File: src/rtl/alu_pkg.sv
// Shared ALU definitions: opcodes, funct7 selectors, 5-bit ALU control codes
// and the issue-buffer occupancy states.
package alu_pkg;

   localparam logic [6:0] OP     = 7'b0110011;
   localparam logic [6:0] OP_IMM = 7'b0010011;
   localparam logic [6:0] LUI    = 7'b0110111;
   localparam logic [6:0] AUIPC  = 7'b0010111;

   localparam logic [6:0] F7_BASE   = 7'b0000000;
   localparam logic [6:0] F7_ALT    = 7'b0100000;
   localparam logic [6:0] F7_MULDIV = 7'b0000001;

   localparam logic [4:0] ALU_ADD  = 5'b00000;
   localparam logic [4:0] ALU_SUB  = 5'b00100;
   localparam logic [4:0] ALU_SLL  = 5'b10110;
   localparam logic [4:0] ALU_SLT  = 5'b11011;
   localparam logic [4:0] ALU_SLTU = 5'b11010;
   localparam logic [4:0] ALU_XOR  = 5'b10100;
   localparam logic [4:0] ALU_SRL  = 5'b11000;
   localparam logic [4:0] ALU_SRA  = 5'b11001;
   localparam logic [4:0] ALU_OR   = 5'b10010;
   localparam logic [4:0] ALU_AND  = 5'b10000;

   localparam logic [4:0] ALU_MUL    = 5'b01001;
   localparam logic [4:0] ALU_MULH   = 5'b01011;
   localparam logic [4:0] ALU_MULHSU = 5'b01010;
   localparam logic [4:0] ALU_MULHU  = 5'b01000;
   localparam logic [4:0] ALU_DIV    = 5'b01101;
   localparam logic [4:0] ALU_DIVU   = 5'b01100;
   localparam logic [4:0] ALU_REM    = 5'b01111;
   localparam logic [4:0] ALU_REMU   = 5'b01110;

   typedef enum logic [1:0] {
      EMPTY = 2'd0,
      ONE   = 2'd1,
      FULL  = 2'd2
   } fifo_state_t;

   // Base-ISA code for a funct3 when funct7 is all zeros (ADD, not SUB/SRA).
   function automatic logic [4:0] base_code(input logic [2:0] funct3);
      case (funct3)
         3'b000:  base_code = ALU_ADD;
         3'b001:  base_code = ALU_SLL;
         3'b010:  base_code = ALU_SLT;
         3'b011:  base_code = ALU_SLTU;
         3'b100:  base_code = ALU_XOR;
         3'b101:  base_code = ALU_SRL;
         3'b110:  base_code = ALU_OR;
         default: base_code = ALU_AND;
      endcase
   endfunction

   function automatic logic [4:0] muldiv_code(input logic [2:0] funct3);
      case (funct3)
         3'b000:  muldiv_code = ALU_MUL;
         3'b001:  muldiv_code = ALU_MULH;
         3'b010:  muldiv_code = ALU_MULHSU;
         3'b011:  muldiv_code = ALU_MULHU;
         3'b100:  muldiv_code = ALU_DIV;
         3'b101:  muldiv_code = ALU_DIVU;
         3'b110:  muldiv_code = ALU_REM;
         default: muldiv_code = ALU_REMU;
      endcase
   endfunction

endpackage

File: src/rtl/alu_op_decode.sv
// Combinational RV32IM decode into ALU operands, control code and shift amount.
module alu_op_decode
   import alu_pkg::*;
#(
   parameter int WIDTH = 32,
   parameter int SHW   = $clog2(WIDTH)
) (
   input  logic [31:0]      instr_i,
   input  logic [WIDTH-1:0] pc_i,
   input  logic [WIDTH-1:0] rs1_i,
   input  logic [WIDTH-1:0] rs2_i,
   output logic [WIDTH-1:0] operand_a_o,
   output logic [WIDTH-1:0] operand_b_o,
   output logic [4:0]       alu_control_o,
   output logic [SHW-1:0]   shift_amount_o,
   output logic             illegal_o
);

   logic [6:0]       opcode;
   logic [2:0]       funct3;
   logic [6:0]       funct7;
   logic [WIDTH-1:0] imm_i;
   logic [WIDTH-1:0] imm_u;
   logic             unused_rd;

   assign opcode    = instr_i[6:0];
   assign funct3    = instr_i[14:12];
   assign funct7    = instr_i[31:25];
   assign imm_i     = WIDTH'($signed(instr_i[31:20]));
   assign imm_u     = WIDTH'($signed({instr_i[31:12], 12'b0}));
   assign unused_rd = ^instr_i[11:7];

   always_comb begin
      operand_a_o    = '0;
      operand_b_o    = '0;
      alu_control_o  = ALU_ADD;
      shift_amount_o = '0;
      illegal_o      = 1'b0;
      case (opcode)
         OP: begin
            operand_a_o    = rs1_i;
            operand_b_o    = rs2_i;
            shift_amount_o = rs2_i[SHW-1:0];
            case (funct7)
               F7_BASE:   alu_control_o = base_code(funct3);
               F7_MULDIV: alu_control_o = muldiv_code(funct3);
               F7_ALT: begin
                  if (funct3 == 3'b000)      alu_control_o = ALU_SUB;
                  else if (funct3 == 3'b101) alu_control_o = ALU_SRA;
                  else                       illegal_o     = 1'b1;
               end
               default:   illegal_o = 1'b1;
            endcase
         end
         OP_IMM: begin
            operand_a_o    = rs1_i;
            operand_b_o    = imm_i;
            shift_amount_o = SHW'(instr_i[24:20]);
            case (funct3)
               3'b001: begin
                  if (funct7 == F7_BASE) alu_control_o = ALU_SLL;
                  else                   illegal_o     = 1'b1;
               end
               3'b101: begin
                  if (funct7 == F7_BASE)     alu_control_o = ALU_SRL;
                  else if (funct7 == F7_ALT) alu_control_o = ALU_SRA;
                  else                       illegal_o     = 1'b1;
               end
               default: alu_control_o = base_code(funct3);
            endcase
         end
         LUI: begin
            operand_b_o = imm_u;
         end
         AUIPC: begin
            operand_a_o = pc_i;
            operand_b_o = imm_u;
         end
         default: illegal_o = 1'b1;
      endcase
      // Illegal encodings always present a clean all-zero payload downstream.
      if (illegal_o) begin
         operand_a_o    = '0;
         operand_b_o    = '0;
         alu_control_o  = ALU_ADD;
         shift_amount_o = '0;
      end
   end

endmodule

File: src/rtl/alu_issue_stage.sv
// Issue stage: decodes one instruction per cycle and holds it in a 2-entry
// skid FIFO in front of the ALU; in_ready is registered from next occupancy.
//
// state | meaning
// EMPTY | no entries, out_valid low
// ONE   | one entry at head
// FULL  | two entries, in_ready low
module alu_issue_stage
   import alu_pkg::*;
#(
   parameter int WIDTH = 32,
   parameter int TAG_W = 5
) (
   input  logic                     clk,
   input  logic                     rst,
   input  logic                     flush,
   input  logic                     in_valid,
   output logic                     in_ready,
   input  logic [31:0]              in_instr,
   input  logic [WIDTH-1:0]         in_pc,
   input  logic [WIDTH-1:0]         in_rs1,
   input  logic [WIDTH-1:0]         in_rs2,
   input  logic [TAG_W-1:0]         in_tag,
   output logic                     out_valid,
   input  logic                     out_ready,
   output logic [WIDTH-1:0]         out_operand_a,
   output logic [WIDTH-1:0]         out_operand_b,
   output logic [4:0]               out_alu_control,
   output logic [$clog2(WIDTH)-1:0] out_shift_amount,
   output logic [TAG_W-1:0]         out_tag,
   output logic                     out_illegal
);

   localparam int SHW = $clog2(WIDTH);

   logic [WIDTH-1:0] dec_a;
   logic [WIDTH-1:0] dec_b;
   logic [4:0]       dec_code;
   logic [SHW-1:0]   dec_shamt;
   logic             dec_illegal;

   alu_op_decode #(
      .WIDTH (WIDTH),
      .SHW   (SHW)
   ) u_decode (
      .instr_i        (in_instr),
      .pc_i           (in_pc),
      .rs1_i          (in_rs1),
      .rs2_i          (in_rs2),
      .operand_a_o    (dec_a),
      .operand_b_o    (dec_b),
      .alu_control_o  (dec_code),
      .shift_amount_o (dec_shamt),
      .illegal_o      (dec_illegal)
   );

   fifo_state_t      state_q, state_d;
   logic             head_q, tail_q;
   logic             in_ready_q;
   logic [WIDTH-1:0] a_q     [2];
   logic [WIDTH-1:0] b_q     [2];
   logic [4:0]       code_q  [2];
   logic [SHW-1:0]   shamt_q [2];
   logic [TAG_W-1:0] tag_q   [2];
   logic             ill_q   [2];
   logic             push, pop;

   assign in_ready  = in_ready_q;
   assign out_valid = (state_q != EMPTY);

   // A flush cycle neither pushes nor pops; it simply empties the buffer.
   assign push = in_valid && in_ready_q && !flush;
   assign pop  = out_valid && out_ready && !flush;

   always_comb begin
      state_d = state_q;
      if (flush) begin
         state_d = EMPTY;
      end else begin
         case (state_q)
            EMPTY:   if (push) state_d = ONE;
            ONE: begin
               if (push && !pop)      state_d = FULL;
               else if (pop && !push) state_d = EMPTY;
            end
            FULL:    if (pop) state_d = ONE;
            default: state_d = EMPTY;
         endcase
      end
   end

   always_ff @(posedge clk or posedge rst) begin
      if (rst) begin
         state_q    <= EMPTY;
         head_q     <= 1'b0;
         tail_q     <= 1'b0;
         in_ready_q <= 1'b1;
         for (int i = 0; i < 2; i++) begin
            a_q[i]     <= '0;
            b_q[i]     <= '0;
            code_q[i]  <= ALU_ADD;
            shamt_q[i] <= '0;
            tag_q[i]   <= '0;
            ill_q[i]   <= 1'b0;
         end
      end else begin
         state_q    <= state_d;
         in_ready_q <= (state_d != FULL);
         if (flush) begin
            head_q <= 1'b0;
            tail_q <= 1'b0;
         end else begin
            if (push) begin
               a_q[tail_q]     <= dec_a;
               b_q[tail_q]     <= dec_b;
               code_q[tail_q]  <= dec_code;
               shamt_q[tail_q] <= dec_shamt;
               tag_q[tail_q]   <= in_tag;
               ill_q[tail_q]   <= dec_illegal;
               tail_q          <= ~tail_q;
            end
            if (pop) head_q <= ~head_q;
         end
      end
   end

   assign out_operand_a    = a_q[head_q];
   assign out_operand_b    = b_q[head_q];
   assign out_alu_control  = code_q[head_q];
   assign out_shift_amount = shamt_q[head_q];
   assign out_tag          = tag_q[head_q];
   assign out_illegal      = ill_q[head_q];

endmodule

File: config.mk
export PLATFORM = ihp-sg13g2
export DESIGN_NAME = alu_issue_stage
export DESIGN_NICKNAME = d
export VERILOG_FILES = /design/src/rtl/alu_pkg.sv /design/src/rtl/alu_op_decode.sv /design/src/rtl/alu_issue_stage.sv
export SDC_FILE = /design/constraint.sdc
export NUM_CORES = 1
export LEC_CHECK = 0
export BUFFER_PORTS_ARGS = -buffer_cell sg13g2_buf_2
export CORE_MARGIN = 20
export CORE_UTILIZATION = 55
export CTS_CLUSTER_SIZE = 8
export DETAILED_ROUTE_END_ITERATION = 12
export PLACE_DENSITY = 0.86
export SLEW_MARGIN = 15
export SYNTH_ARGS = -nofsm -noshare
export SYNTH_HDL_FRONTEND = slang
export SYNTH_SLANG_ARGS = --single-unit
File: constraint.sdc
create_clock -name clk -period 4.8 [get_ports clk]
set_clock_uncertainty 0.15 [all_clocks]
set_input_delay 0.96 -clock clk [delete_from_list [all_inputs] [get_ports clk]]
set_output_delay 0.96 -clock clk [all_outputs]
set_load 0.02 [all_outputs]
; ---- Word level (Yosys, flattened, before mapping)
; Index checks and enable logic that the tools add are counted.
; Widths: inputs -> output; s select.
[classes]
order_cmp = 3
n_eq_ne = 15
muxes = 66
bitwise_logic = 5
reduce_logical = 20
[ops]
columns = operator, n
row1 = $mux 32, 9
row2 = $bwmux 64, 2
row3 = $pmux 32 s3, 1
row4 = $mux 5, 17
row5 = $pmux 32 s2, 1
row6 = $pmux 5 s7, 1
row7 = $demux 32 s1, 1
row8 = $bwmux 10, 3
row9 = $pmux 5 s2, 3
row10 = $pmux 5 s5, 1
row11 = $eq 7x6->1 const B, 3
row12 = $pmux 3 s7, 1
row13 = $pmux 5 s3, 1
row14 = $eq 7x5->1 const B, 2
row15 = $mux 1, 13
row16 = $mux 2, 5
row17 = $eq 3x3->1 const B, 3
row18 = $eq 7x1->1 const B, 1
row19 = $logic_and 1x1->1, 7
row20 = $logic_not 7->1, 1
row21 = $eq 3x2->1 const B, 2
row22 = $pmux 2 s3, 1
row23 = $reduce_bool 2->1, 3
row24 = $reduce_or 2->1, 3
row25 = other kinds (17), 24
[word_totals]
ff_bits = 165
in_bits = 138
wordCells = 125

; ---- Depth between registers and ports, before layout
; Gate-level depths: netlist of the first run.
[logic_depth]
word_depth = 9
ltp_mapped = 10
depth_no_buf = 5

; ---- Hierarchy
; Synthesis of the first run repeated with hierarchy kept, for this count alone.
[hier_totals]
cells_unflattened = 785
hier_area_um2 = 16814.6
[modules_own_cells]
columns = mod, n_inst, cells_each, area_each_um2
row1 = alu_issue_stage, 1, 455, 13531.8
row2 = alu_op_decode, 1, 330, 3282.9

; ---- Worst setup path after synthesis of the first run
; Ideal clock, no wire load.
[synth_timing]
kind = register to output
startpoint = register head_q
endpoint = output out_shift_amount[0]
arrival_ns = 1.043
required_time_ns = 3.690
slack_ns = 2.647
path_stages_with_launch = 6
path_buffers = 4
path_cell_list = dfrbpq_1 > buf_1 > buf_1 > buf_1 > mux2_1 > buf_1
[synth_via]
elab_chain_cells = 4
[synth_lines]
columns = element, line_no
row1 = from (decl), alu_issue_stage.sv:58  ; logic head_q, tail_q;
row2 = from (signal assigned), alu_issue_stage.sv:122  ; if (pop) head_q <= ~head_q;
row3 = $not 1->2 (not written as such), alu_issue_stage.sv:130  ; assign out_shift_amount = shamt_q[head_q];
row4 = $mux 5 (not written as such) (3 in a row), alu_issue_stage.sv:130
row5 = to (decl), alu_issue_stage.sv:29  ; output logic [$clog2(WIDTH)-1:0] out_shift_amount,
; Every way passes these cells. The select of a mux whose other input is x is not followed.

; ---- Worst setup path in the final report of the first run
[layout_timing]
startpoint = register head_q
endpoint = output out_tag[1]
[layout_via]
elab_chain_cells = 4
[layout_lines]
columns = element, line_no
row1 = $not 1->2 (not written as such), alu_issue_stage.sv:131  ; assign out_tag = tag_q[head_q];
row2 = $mux 5 (not written as such) (3 in a row), alu_issue_stage.sv:131
row3 = to (decl), alu_issue_stage.sv:30  ; output logic [TAG_W-1:0] out_tag,
; Every way passes these cells. The select of a mux whose other input is x is not followed.

==> results.py, run 1 <==
metrics = {
    "global_route": {
        "grt_overflow": 0,
        "antenna_found_initial": 0,
        "grt_pass1_wl_mm": 52.2,
        "grt_pass1_vias": 7623,
        "grt_max_degree": 17,
        "gr-usage-all-layers_pct": 10.6,
    },
    "pwr": {
        "p_sw_w": 0.000598,
        "intPower_w": 0.00292,
        "switching_share_pct": 17.0,
        "seq_power_share_pct": 51.7,
        "ir_drop_mv": 4.46,
        "power_density_mw_per_mm2": 187,
        "leakage_nw": 643,
        "power.total_w": 0.00352,
        "pwr-share-comb_pct": 8.0,
        "p_clk_share_pct": 40.3,
    },
    "die": {
        "num_io_pins": 220,
        "dieArea_mm2": 0.0426,
        "fp.dieH_um": 206,
        "rows": 43,
        "initial_core_util_pct": 56.4,
        "n_tap_cell": 0,
        "die_w_um": 206,
        "core_area_mm2": 0.0270,
    },
    "synth": {
        "synth_fp_nets": 1080,
        "ys_warn_count": 1,
        "synth_seq_cells": 155,
        "synthesis.area_mm2": 0.0152,
        "synth.avg_cell_area_um2": 16.2,
        "syn_inst": 942,
        "synth-seq-area-share_pct": 49.9,
        "yosysUniqueCellTypes": 26,
    },
    "clocking": {
        "cts_buffers": 49,
        "cts_root_buf": "buf_8",
        "cts_resized": 0,
        "cts.sinks": 155,
        "htreeDepth": 5,
        "cts_tree": "built",
        "clk_pin_slew_ns": 0.03,
        "clock_latency_ns": 0.36,
        "holdBufCountCts": 0,
        "post-cts-setup-buffer-count": 0,
        "clock_path_buffers": 3,
    },
    "routing": {
        "dr.pass1.iters": 5,
        "route.final.wire_length_mm": 34.2,
        "route.detailed.drc": 0,
        "vias_per_cell": 6.05,
        "drt_iter0_markers": 441,
        "vias": 7554,
        "ant_nets": 0,
        "avgRoutedWirePerCell_um": 27.4,
    },
    "place": {
        "port_buffers": 214,
        "pre_cts_ws_ns": 1.75,
        "dp_hpwl_mm": 27.4,
        "place_congestion": 0.539,
        "place_inst": 1194,
    },
    "setup_path": {
        "crit_fanout": 8,
        "slowest_delay_ns": 0.30,
        "crit_buf_inv": 4,
        "crit_required_ns": 3.69,
        "crit_chain": "buf_1 > buf_1 > buf_1 > mux2_1 > buf_2",
        "crit_family": "buffers and inverters",
        "cpMaxStageDelayCell": "dfrbpq_1",
        "critical_path.startpoint_type": "flip-flop",
        "cp.arrival_ns": 1.81,
        "crit_path_frequent_cell": "buf_1",
        "path_class": "flip-flop to output pin",
        "crit_path_end_kind": "output pin",
    },
    "timing": {
        "hold_viol_final": 0,
        "slew_headroom_pct": 78.5,
        "fin_ws_ns": 1.88,
        "rsz0062_at_grt": "false",
        "max_freq_ghz": 0.343,
        "fanout_violations": 1,
        "worst_pin_slew_ns": 0.539,
        "post-route-period-util_pct": 60.8,
        "drv_slew": 0,
        "min_period_ns": 2.92,
        "fin_tns_setup_ns": 0,
        "setup_violations": 0,
    },
    "status": {
        "violations": "fanout limit",
        "outcome": "finished with violations",
    },
    "finish": {
        "area_growth_pct": 23.6,
        "layout-drive-gt1-share_pct": 21.2,
        "fin_cells": 1248,
        "finalCoreUtilization_pct": 69.7,
        "final_nets": 1383,
        "diodes": 0,
    },
    "min_path": {
        "worstHoldPathType": "flip-flop to flip-flop",
    },
    "run": {
        "maxCapViolCount": 0,
    },
}
## power by group through the flow
| stage | combinational [W] | clock, W | sequential (W) |
|---|---|---|---|
| after floorplan | 0.000179 | 0 | 0.00184 |
| after global placement | 0.000275 | 0 | 0.00183 |
| after detailed placement | 0.000279 | 0 | 0.00183 |
| after CTS | 0.000282 | 0.00143 | 0.00182 |
| after global routing | 0.000307 | 0.00148 | 0.00182 |
| final | 0.000282 | 0.00142 | 0.00182 |
## final timing paths
check / start / end / slack [ns] / cells past startpoint
hold / removal: b_q[46] / b_q[46] / 0.13 / 2
setup reg to reg: in_ready / a_q[25] / 2.75 / 10
min in group asynchronous: rst / state_q[1] / 0.76 / 2
hold reg to reg: b_q[46] / b_q[46] / 0.13 / 2
setup / recovery: head_q / out_tag[1] / 1.88 / 5
max in group asynchronous: rst / tag_q[2] / 2.67 / 7
## synth_stat cells, drive strengths merged
library cell  number  area, µm²
nor3               5       45.4
xor2               1       14.5
a22oi             16        174
a21o              33        419
dfrbpq           155       7590
nor2b             42        381
xnor2              4       58.1
a21oi             26        236
buf               86        780
a221oi             3       43.5
nand2b             8       72.6
nand4              4       43.5
or2                1       9.07
o21ai            165       1500
nor2              19        138
nand3b             3       38.1
nand3              6       54.4
nand2            264       1920
and2               4       36.3
nor4               2       32.7
inv                7       38.1
mux2              88       1600
## per-stage QoR
stage,hold slack [ns],instance area [µm²]
floorplan,0.112,15200
global placement,0.120,17300
detailed placement,0.125,17300
CTS,0.132,18800
global route,0.139,18800
finish,0.129,18800
## cells in the final DEF, fill, tap and decap left out, types with 3 or more instances in the layout
master	n
nand3b_1	3
and2_1	4
dfrbpq_1	155
xnor2_1	4
a22oi_1	16
nor3_1	5
o21ai_1	165
mux2_1	88
nor2b_1	42
nand2b_1	8
a21o_1	33
buf_2	214
buf_16	16
buf_8	33
nand2_1	264
a221oi_1	3
buf_1	124
nand4_1	4
a21oi_1	26
nor2_1	19
inv_1	12
nand3_1	6
## routing by layer
metal	vias up	track usage [%]	wire length [µm]
Metal2	3432	27.3	18600
Metal5	-	0	50
Metal1	3914	-	-
Metal4	4	0.264	1150
Metal3	204	16.1	14300
## registers in the layout (all words and copies together) (netlist names)
register and flops:
tail_q 1, tag_q 10, b_q 64, code_q 10
state_q 2, in_ready 1, head_q 1, a_q 64
ill_q 2
## worst register-to-register path, delay by kind of cell (launching register included)
kind            cells  stage delay, ns
buf+inv             5            1.02
simple gates        4            0.49
flops               1            0.19
compound gates      1            0.09
## area by class of cell
cell class                 instances  area (µm²)
clock buffer                      49        1500
inverter                           7        38.1
timing repair buffer             338        2840
fill                            1268        8180
sequential                       155        7590
clock inverter                     5        27.2
multi-input combinational        694        6810
## cells by family after synthesis
| family | Yosys count | synth area share [%] |
|---|---|---|
| flops | 155 | 49.9 |
| compound gates | 243 | 15.6 |
| mux | 88 | 10.5 |
| simple gates | 358 | 18.2 |
| buf+inv | 93 | 5.38 |
| xor+xnor | 5 | 0.477 |
Note: power is estimated with default switching activity, not from simulation.
==> run 2, diff against run 1 <==
==> constraint.sdc (replaced) <==
create_clock -name clk -period 2.75 [get_ports clk]
set_clock_uncertainty 0.15 [all_clocks]
set_input_delay 0.55 -clock clk [delete_from_list [all_inputs] [get_ports clk]]
set_output_delay 0.55 -clock clk [all_outputs]
set_load 0.02 [all_outputs]
==> run 2 against run 1 <==
The flow still finishes with violations (fanout limit). Critical path type unchanged. Largest cell class unchanged. Total power increased by 75%. Largest power group unchanged. Critical path depth is the same. Final cell count up 1.4%. Final area grew 0.71%. Non-clock buffer count up 18.
==> results.py, run 2 (synthesized netlist as in run 1, its figures left out) <==
metrics = {
    "global_route": {
        "grt_pass1_wl_mm": 52.8,
        "grt_pass1_vias": 7733,
        "antenna_found_initial": 0,
        "grt_overflow": 0,
        "grt_max_degree": 17,
        "gr-usage-all-layers_pct": 10.8,
    },
    "pwr": {
        "power_density_mw_per_mm2": 325,
        "ir_drop_mv": 4.67,
        "power.total_w": 0.00617,
        "leakage_nw": 639,
    },
    "timing": {
        "hold_viol_final": 0,
        "drv_slew": 0,
        "fin_tns_setup_ns": 0,
        "rsz0062_at_grt": "false",
        "timing.hold.ws_ns": 0.130,
        "fanout_violations": 1,
        "min_period_ns": 2.19,
        "max_freq_ghz": 0.457,
        "slew_headroom_pct": 77.2,
        "post-route-period-util_pct": 79.6,
        "worst_pin_slew_ns": 0.571,
        "setup_violations": 0,
    },
    "routing": {
        "avgRoutedWirePerCell_um": 27.5,
        "vias_per_cell": 6.06,
        "dr.pass1.iters": 5,
        "route.detailed.drc": 0,
        "drt_iter0_markers": 417,
        "ant_nets": 0,
        "vias": 7675,
        "route.final.wire_length_mm": 34.8,
    },
    "setup_path": {
        "crit_path_end_kind": "output pin",
        "crit_chain": "buf_2 > buf_1 > buf_1 > mux2_1 > buf_2",
        "crit_fanout": 8,
        "crit_required_ns": 2.05,
        "critical_path.startpoint_type": "flip-flop",
        "path_class": "flip-flop to output pin",
        "crit_family": "buffers and inverters",
        "cpMaxStageDelayCell": "dfrbpq_1",
        "slowest_delay_ns": 0.26,
        "rrSetupSlack_ns": 1.06,
        "cp.arrival_ns": 1.49,
        "crit_buf_inv": 4,
    },
    "clocking": {
        "cts_buffers": 49,
        "cts_tree": "built",
        "htreeDepth": 5,
        "holdBufCountCts": 0,
        "clk_pin_slew_ns": 0.03,
        "cts_root_buf": "buf_8",
        "post-cts-setup-buffer-count": 0,
        "cts_resized": 0,
        "clock_path_buffers": 3,
        "clock_latency_ns": 0.36,
        "cts.sinks": 155,
    },
    "place": {
        "place_congestion": 0.539,
        "placed_cell_area_mm2": 0.0174,
        "port_buffers": 214,
        "dp_hpwl_mm": 27.6,
    },
    "die": {
        "n_tap_cell": 0,
        "rows": 43,
        "fp.dieH_um": 206,
        "core_area_mm2": 0.0270,
        "initial_core_util_pct": 56.4,
        "dieArea_mm2": 0.0426,
        "num_io_pins": 220,
        "die_w_um": 206,
    },
    "finish": {
        "fillCellCount": 1261,
        "finalInstanceArea_mm2": 0.0189,
        "final_common_cell": "nand2_1",
        "reg_top3": "a_q (64), b_q (64)",
        "final_nets": 1401,
        "layout-drive-gt1-share_pct": 21.0,
        "diodes": 0,
        "area_growth_pct": 24.5,
        "final_cell_mix": "264 x nand2_1, 215 x buf_2, 165 x o21ai_1",
    },
    "min_path": {
        "worstHoldPathType": "flip-flop to flip-flop",
    },
    "run": {
        "maxCapViolCount": 0,
    },
    "status": {
        "violations": "fanout limit",
        "outcome": "finished with violations",
    },
}
run 2: cell count changes in the layout (fill, tap and decap cells not counted):
| cell | previous run | this run |
|---|---|---|
| inv_1 | 12 | 11 |
| inv_2 | 0 | 1 |
| buf_2 | 214 | 215 |
| buf_1 | 124 | 141 |
run 2: power breakdown:
| part | internal (W) | total [W] | switching, W |
|---|---|---|---|
| Sequential | 0.00315 | 0.00318 | 0.0000262 |
| Clock | 0.00173 | 0.00249 | 0.000764 |
| Combinational | 0.000227 | 0.000498 | 0.000271 |
| Total | 0.00510 | 0.00617 | 0.00106 |
run 2: layout make-up:
type	instances	area, µm²	area share [%]
Sequential cell	155	7590	40.1
Multi-Input combinational cell	694	6810	35.9
Timing Repair Buffer	356	2970	15.7
Clock buffer	49	1500	7.94
Inverter	7	39.9	0.211
Clock inverter	5	27.2	0.144
run 2: per-stage QoR:
stage                     cells  setup slack (ns)  utilization (%)
after floorplan             942             0.496                -
after global placement     1212             0.576             64.5
after detailed placement   1212             0.540             64.5
after CTS                  1266             0.520             70.2
after global routing       1266             0.441             70.2
final                      1266             0.561             70.2
run 2: routing by layer:
metal	share of wire [%]	wire, µm	track usage, %	vias up
Metal4	4.0	1380	0.0738	0
Metal1	-	-	-	3953
Metal3	41	14400	16.1	247
Metal2	55	19000	28.5	3475
Metal5	0	0	0	-
run 2: worst reg2reg max path, stage by stage, from the launching register on:
cell and delay [ns]:
dfrbpq_1 0.18, nand2b_1 0.14, nor3_1 0.29, buf_1 0.23, buf_1 0.19, buf_1 0.21
nand2_1 0.09, o21ai_1 0.09
run 2: worst paths after layout:
check | startpoint | end | cells past startpoint
hold / removal | a_q[63] | a_q[63] | 2
max in group asynchronous | rst | tag_q[4] | 5
setup / recovery | head_q | out_operand_b[25] | 5
setup reg to reg | in_ready | b_q[49] | 7
min in group asynchronous | rst | b_q[35] | 2
hold reg to reg | a_q[63] | a_q[63] | 2
==> run 3, diff against run 2 <==
--- a/config.mk
+++ b/config.mk
@@ -5,12 +5,13 @@
 export SDC_FILE = /design/constraint.sdc
 export NUM_CORES = 1
 export LEC_CHECK = 0
+export ABC_AREA = 1
 export BUFFER_PORTS_ARGS = -buffer_cell sg13g2_buf_2
 export CORE_MARGIN = 20
-export CORE_UTILIZATION = 55
+export CORE_UTILIZATION = 50
 export CTS_CLUSTER_SIZE = 8
 export DETAILED_ROUTE_END_ITERATION = 12
-export PLACE_DENSITY = 0.86
+export PLACE_DENSITY = 0.82
 export SLEW_MARGIN = 15
 export SYNTH_ARGS = -nofsm -noshare
 export SYNTH_HDL_FRONTEND = slang
==> constraint.sdc (replaced) <==
create_clock -name clk -period 1.8 [get_ports clk]
set_clock_uncertainty 0.15 [all_clocks]
set_input_delay 0.36 -clock clk [delete_from_list [all_inputs] [get_ports clk]]
set_output_delay 0.36 -clock clk [all_outputs]
set_load 0.02 [all_outputs]
==> run 3 against run 2 <==
The flow still finishes with violations (fanout limit). Sequential cell count did not move. Global-route usage shrank 0.078 points. Synthesized cell count up 13%. Via count rose by 8.8%.
==> results.py, run 3 <==
metrics = {
    "status": {
        "outcome": "finished with violations",
        "violations": "fanout limit",
    },
    "global_route": {
        "grt_overflow": 0,
        "grt_max_degree": 17,
        "grt_pass1_vias": 8536,
        "antenna_found_initial": 0,
        "gr-usage-all-layers_pct": 10.7,
        "grt_pass1_wl_mm": 59.3,
    },
    "setup_path": {
        "critical_path.startpoint_type": "flip-flop",
        "crit_buf_inv": 3,
        "crit_required_ns": 1.29,
        "crit_path_frequent_cell": "buf_2",
        "crit_chain": "buf_2 > buf_8 > mux2_1 > buf_2",
        "crit_path_end_kind": "output pin",
        "rrSetupSlack_ns": 0.29,
        "path_class": "flip-flop to output pin",
        "rr_startpoint": "in_ready",
        "cp.arrival_ns": 1.21,
        "crit_family": "buffers and inverters",
        "crit_fanout": 8,
        "cpMaxStageDelayCell": "dfrbpq_2",
        "reg2reg_depth": 9,
        "slowest_delay_ns": 0.25,
        "r2r-end": "b_q[58]",
    },
    "place": {
        "port_buffers": 214,
        "place_inst": 1360,
        "place_congestion": 0.556,
        "placed_cell_area_mm2": 0.0185,
        "dp_hpwl_mm": 30.5,
    },
    "synth": {
        "synthDominantCellAreaShare_pct": 47.9,
        "ys_warn_count": 1,
        "yosysUniqueCellTypes": 25,
        "ys.flop_type": "dfrbpq_1",
        "synth_fp_nets": 1207,
        "synth.avg_cell_area_um2": 14.8,
        "synth_common_cells": "421 x nand2_1, 208 x nand3_1, 155 x dfrbpq_1",
        "synth.most_common_cell": "nand2_1",
        "synth_seq_cells": 155,
        "synth-seq-area-share_pct": 47.9,
        "syn_inst": 1069,
        "synthTopCellsByArea": "dfrbpq_1 48%, nand2_1 19%, nand3_1 12%",
        "synthesis.area_mm2": 0.0159,
        "synth.largest_area_cell": "dfrbpq_1",
    },
    "finish": {
        "final_common_cell": "nand2_1",
        "finalInstanceArea_mm2": 0.0201,
        "layout-drive-gt1-share_pct": 24.7,
        "fin_cells": 1418,
        "finalCoreUtilization_pct": 65.1,
        "diodes": 0,
        "final_cell_mix": "421 x nand2_1, 252 x buf_2, 208 x nand3_1",
        "reg_top3": "a_q (64), b_q (64)",
        "fillCellCount": 1550,
        "area_growth_pct": 26.7,
        "final_nets": 1553,
    },
    "routing": {
        "ant_nets": 0,
        "route.detailed.drc": 0,
        "route.final.wire_length_mm": 38.6,
        "drt_iter0_markers": 485,
        "avgRoutedWirePerCell_um": 27.2,
        "dr.pass1.iters": 4,
        "vias_per_cell": 5.89,
        "vias": 8352,
    },
    "die": {
        "dieArea_mm2": 0.0476,
        "fp.dieH_um": 218,
        "initial_core_util_pct": 51.4,
        "rows": 46,
        "num_io_pins": 220,
        "core_area_mm2": 0.0309,
        "die_w_um": 218,
        "n_tap_cell": 0,
    },
    "clocking": {
        "clock_latency_ns": 0.37,
        "htreeDepth": 5,
        "cts_buffers": 49,
        "clock_path_buffers": 3,
        "clk_pin_slew_ns": 0.02,
        "cts_tree": "built",
        "cts.sinks": 155,
        "cts_root_buf": "buf_8",
    },
    "pwr": {
        "switching_share_pct": 16.5,
        "intPower_w": 0.00763,
        "p_sw_w": 0.00151,
        "leakage_nw": 818,
        "pwr-share-comb_pct": 6.1,
        "seq_power_share_pct": 52.1,
        "ir_drop_mv": 13.7,
        "power_density_mw_per_mm2": 455,
        "p_clk_share_pct": 41.8,
    },
    "timing": {
        "fanout_violations": 1,
        "drv_slew": 0,
        "slew_headroom_pct": 89.2,
        "post-route-period-util_pct": 95.8,
        "rsz0062_at_grt": "false",
        "max_freq_ghz": 0.580,
        "hold_viol_final": 0,
        "min_period_ns": 1.72,
        "setup_violations": 0,
        "fin_tns_setup_ns": 0,
        "timing.hold.ws_ns": 0.0289,
        "worst_pin_slew_ns": 0.272,
    },
    "min_path": {
        "min_to": "tag_q[4]",
        "worstHoldPathType": "input port to flip-flop",
        "min_path_cells": 3,
        "hp-start": "in_tag[4]",
    },
    "run": {
        "maxCapViolCount": 0,
    },
}
-- run 3: cell types whose count changed in the layout (fill, tap and decap cells not counted), sizes merged, moves of 23 or more --
cell / delta
inv: +30
nand2: +161
buf: +23
a21o: -33
nand3: +202
nor2b: -38
o21ai: -137
-- run 3: final cells by class --
type,instances,area [µm²],area share (%)
sequential,155,7600,37.8
multi-input combinational,789,7100,35.3
timing repair buffer,383,3660,18.2
clock buffer,49,1500,7.49
inverter,37,209,1.04
clock inverter,5,27.2,0.135
-- run 3: how the worst max path moves through the flow --
| stage | endpoint | slack [ns] | cells past startpoint | from |
|---|---|---|---|---|
| after global placement | b_q[29] | 0.07 | 12 | in_instr[3] |
| after floorplan | a_q[10] | 0.33 | 11 | in_instr[3] |
| after global routing | out_operand_a[0] | 0.009 | 4 | head_q |
| final | out_operand_a[0] | 0.08 | 4 | head_q |
| after CTS | out_operand_b[0] | 0.02 | 4 | head_q |
| after detailed placement | a_q[32] | 0.05 | 12 | in_instr[3] |
-- run 3: cell families (layout without fill, tap and decap cells) --
logic type             after synthesis  after routing  synth area share [%]
AND/OR/NAND/NOR                    676            676                  33.9
flip-flops                         155            155                  47.9
buffers and inverters              125            474                  7.40
multiplexers                        75             75                  8.58
AO/OA/AOI/OAI                       38             38                  2.21
-- run 3: metal layers --
layer   wire, µm  global-route usage [%]  share of wire (%)  vias to the layer above
Metal5         0                       0                  0                        -
Metal4      1680                   0.535                4.3                        0
Metal3     16100                    16.0                 42                      255
Metal2     20800                    27.7                 54                     3788
Metal1         -                       -                  -                     4309
-- run 3: per-stage QoR --
stage / total power [W] / setup slack [ns]
3_5_place_dp: 0.00535 / 0.0475
3_3_place_gp: 0.00533 / 0.0722
5_1_grt: 0.00938 / 0.00884
2_1_floorplan: 0.00508 / 0.327
6_report: 0.00915 / 0.0751
4_1_cts: 0.00916 / 0.0182
-- run 3: power by group through the flow --
| stage | registers [W] | clock network, W | logic, W |
|---|---|---|---|
| detailed placement | 0.00480 | 0 | 0.000548 |
| floorplan | 0.00479 | 0 | 0.000290 |
| global route | 0.00476 | 0.00400 | 0.000609 |
| CTS | 0.00476 | 0.00384 | 0.000556 |
| finish | 0.00476 | 0.00382 | 0.000560 |
| global placement | 0.00480 | 0 | 0.000537 |
-- run 3: tightest hold or removal path, stage by stage --
cell,delay [ns]
buf_2,0.06
inv_1,0.04
a21oi_1,0.05
-- run 3: what timing repair did --
| action | 4_1_cts | 5_1_grt |
|---|---|---|
| gates resized for setup | 2 | 3 |
| cloned | 0 | 0 |
| endpoints found under the setup margin | 46 | 6 |
| hold buffers | 3 | 1 |
| endpoints found under the hold margin | 4 | 1 |
| setup buffers | 0 | 0 |
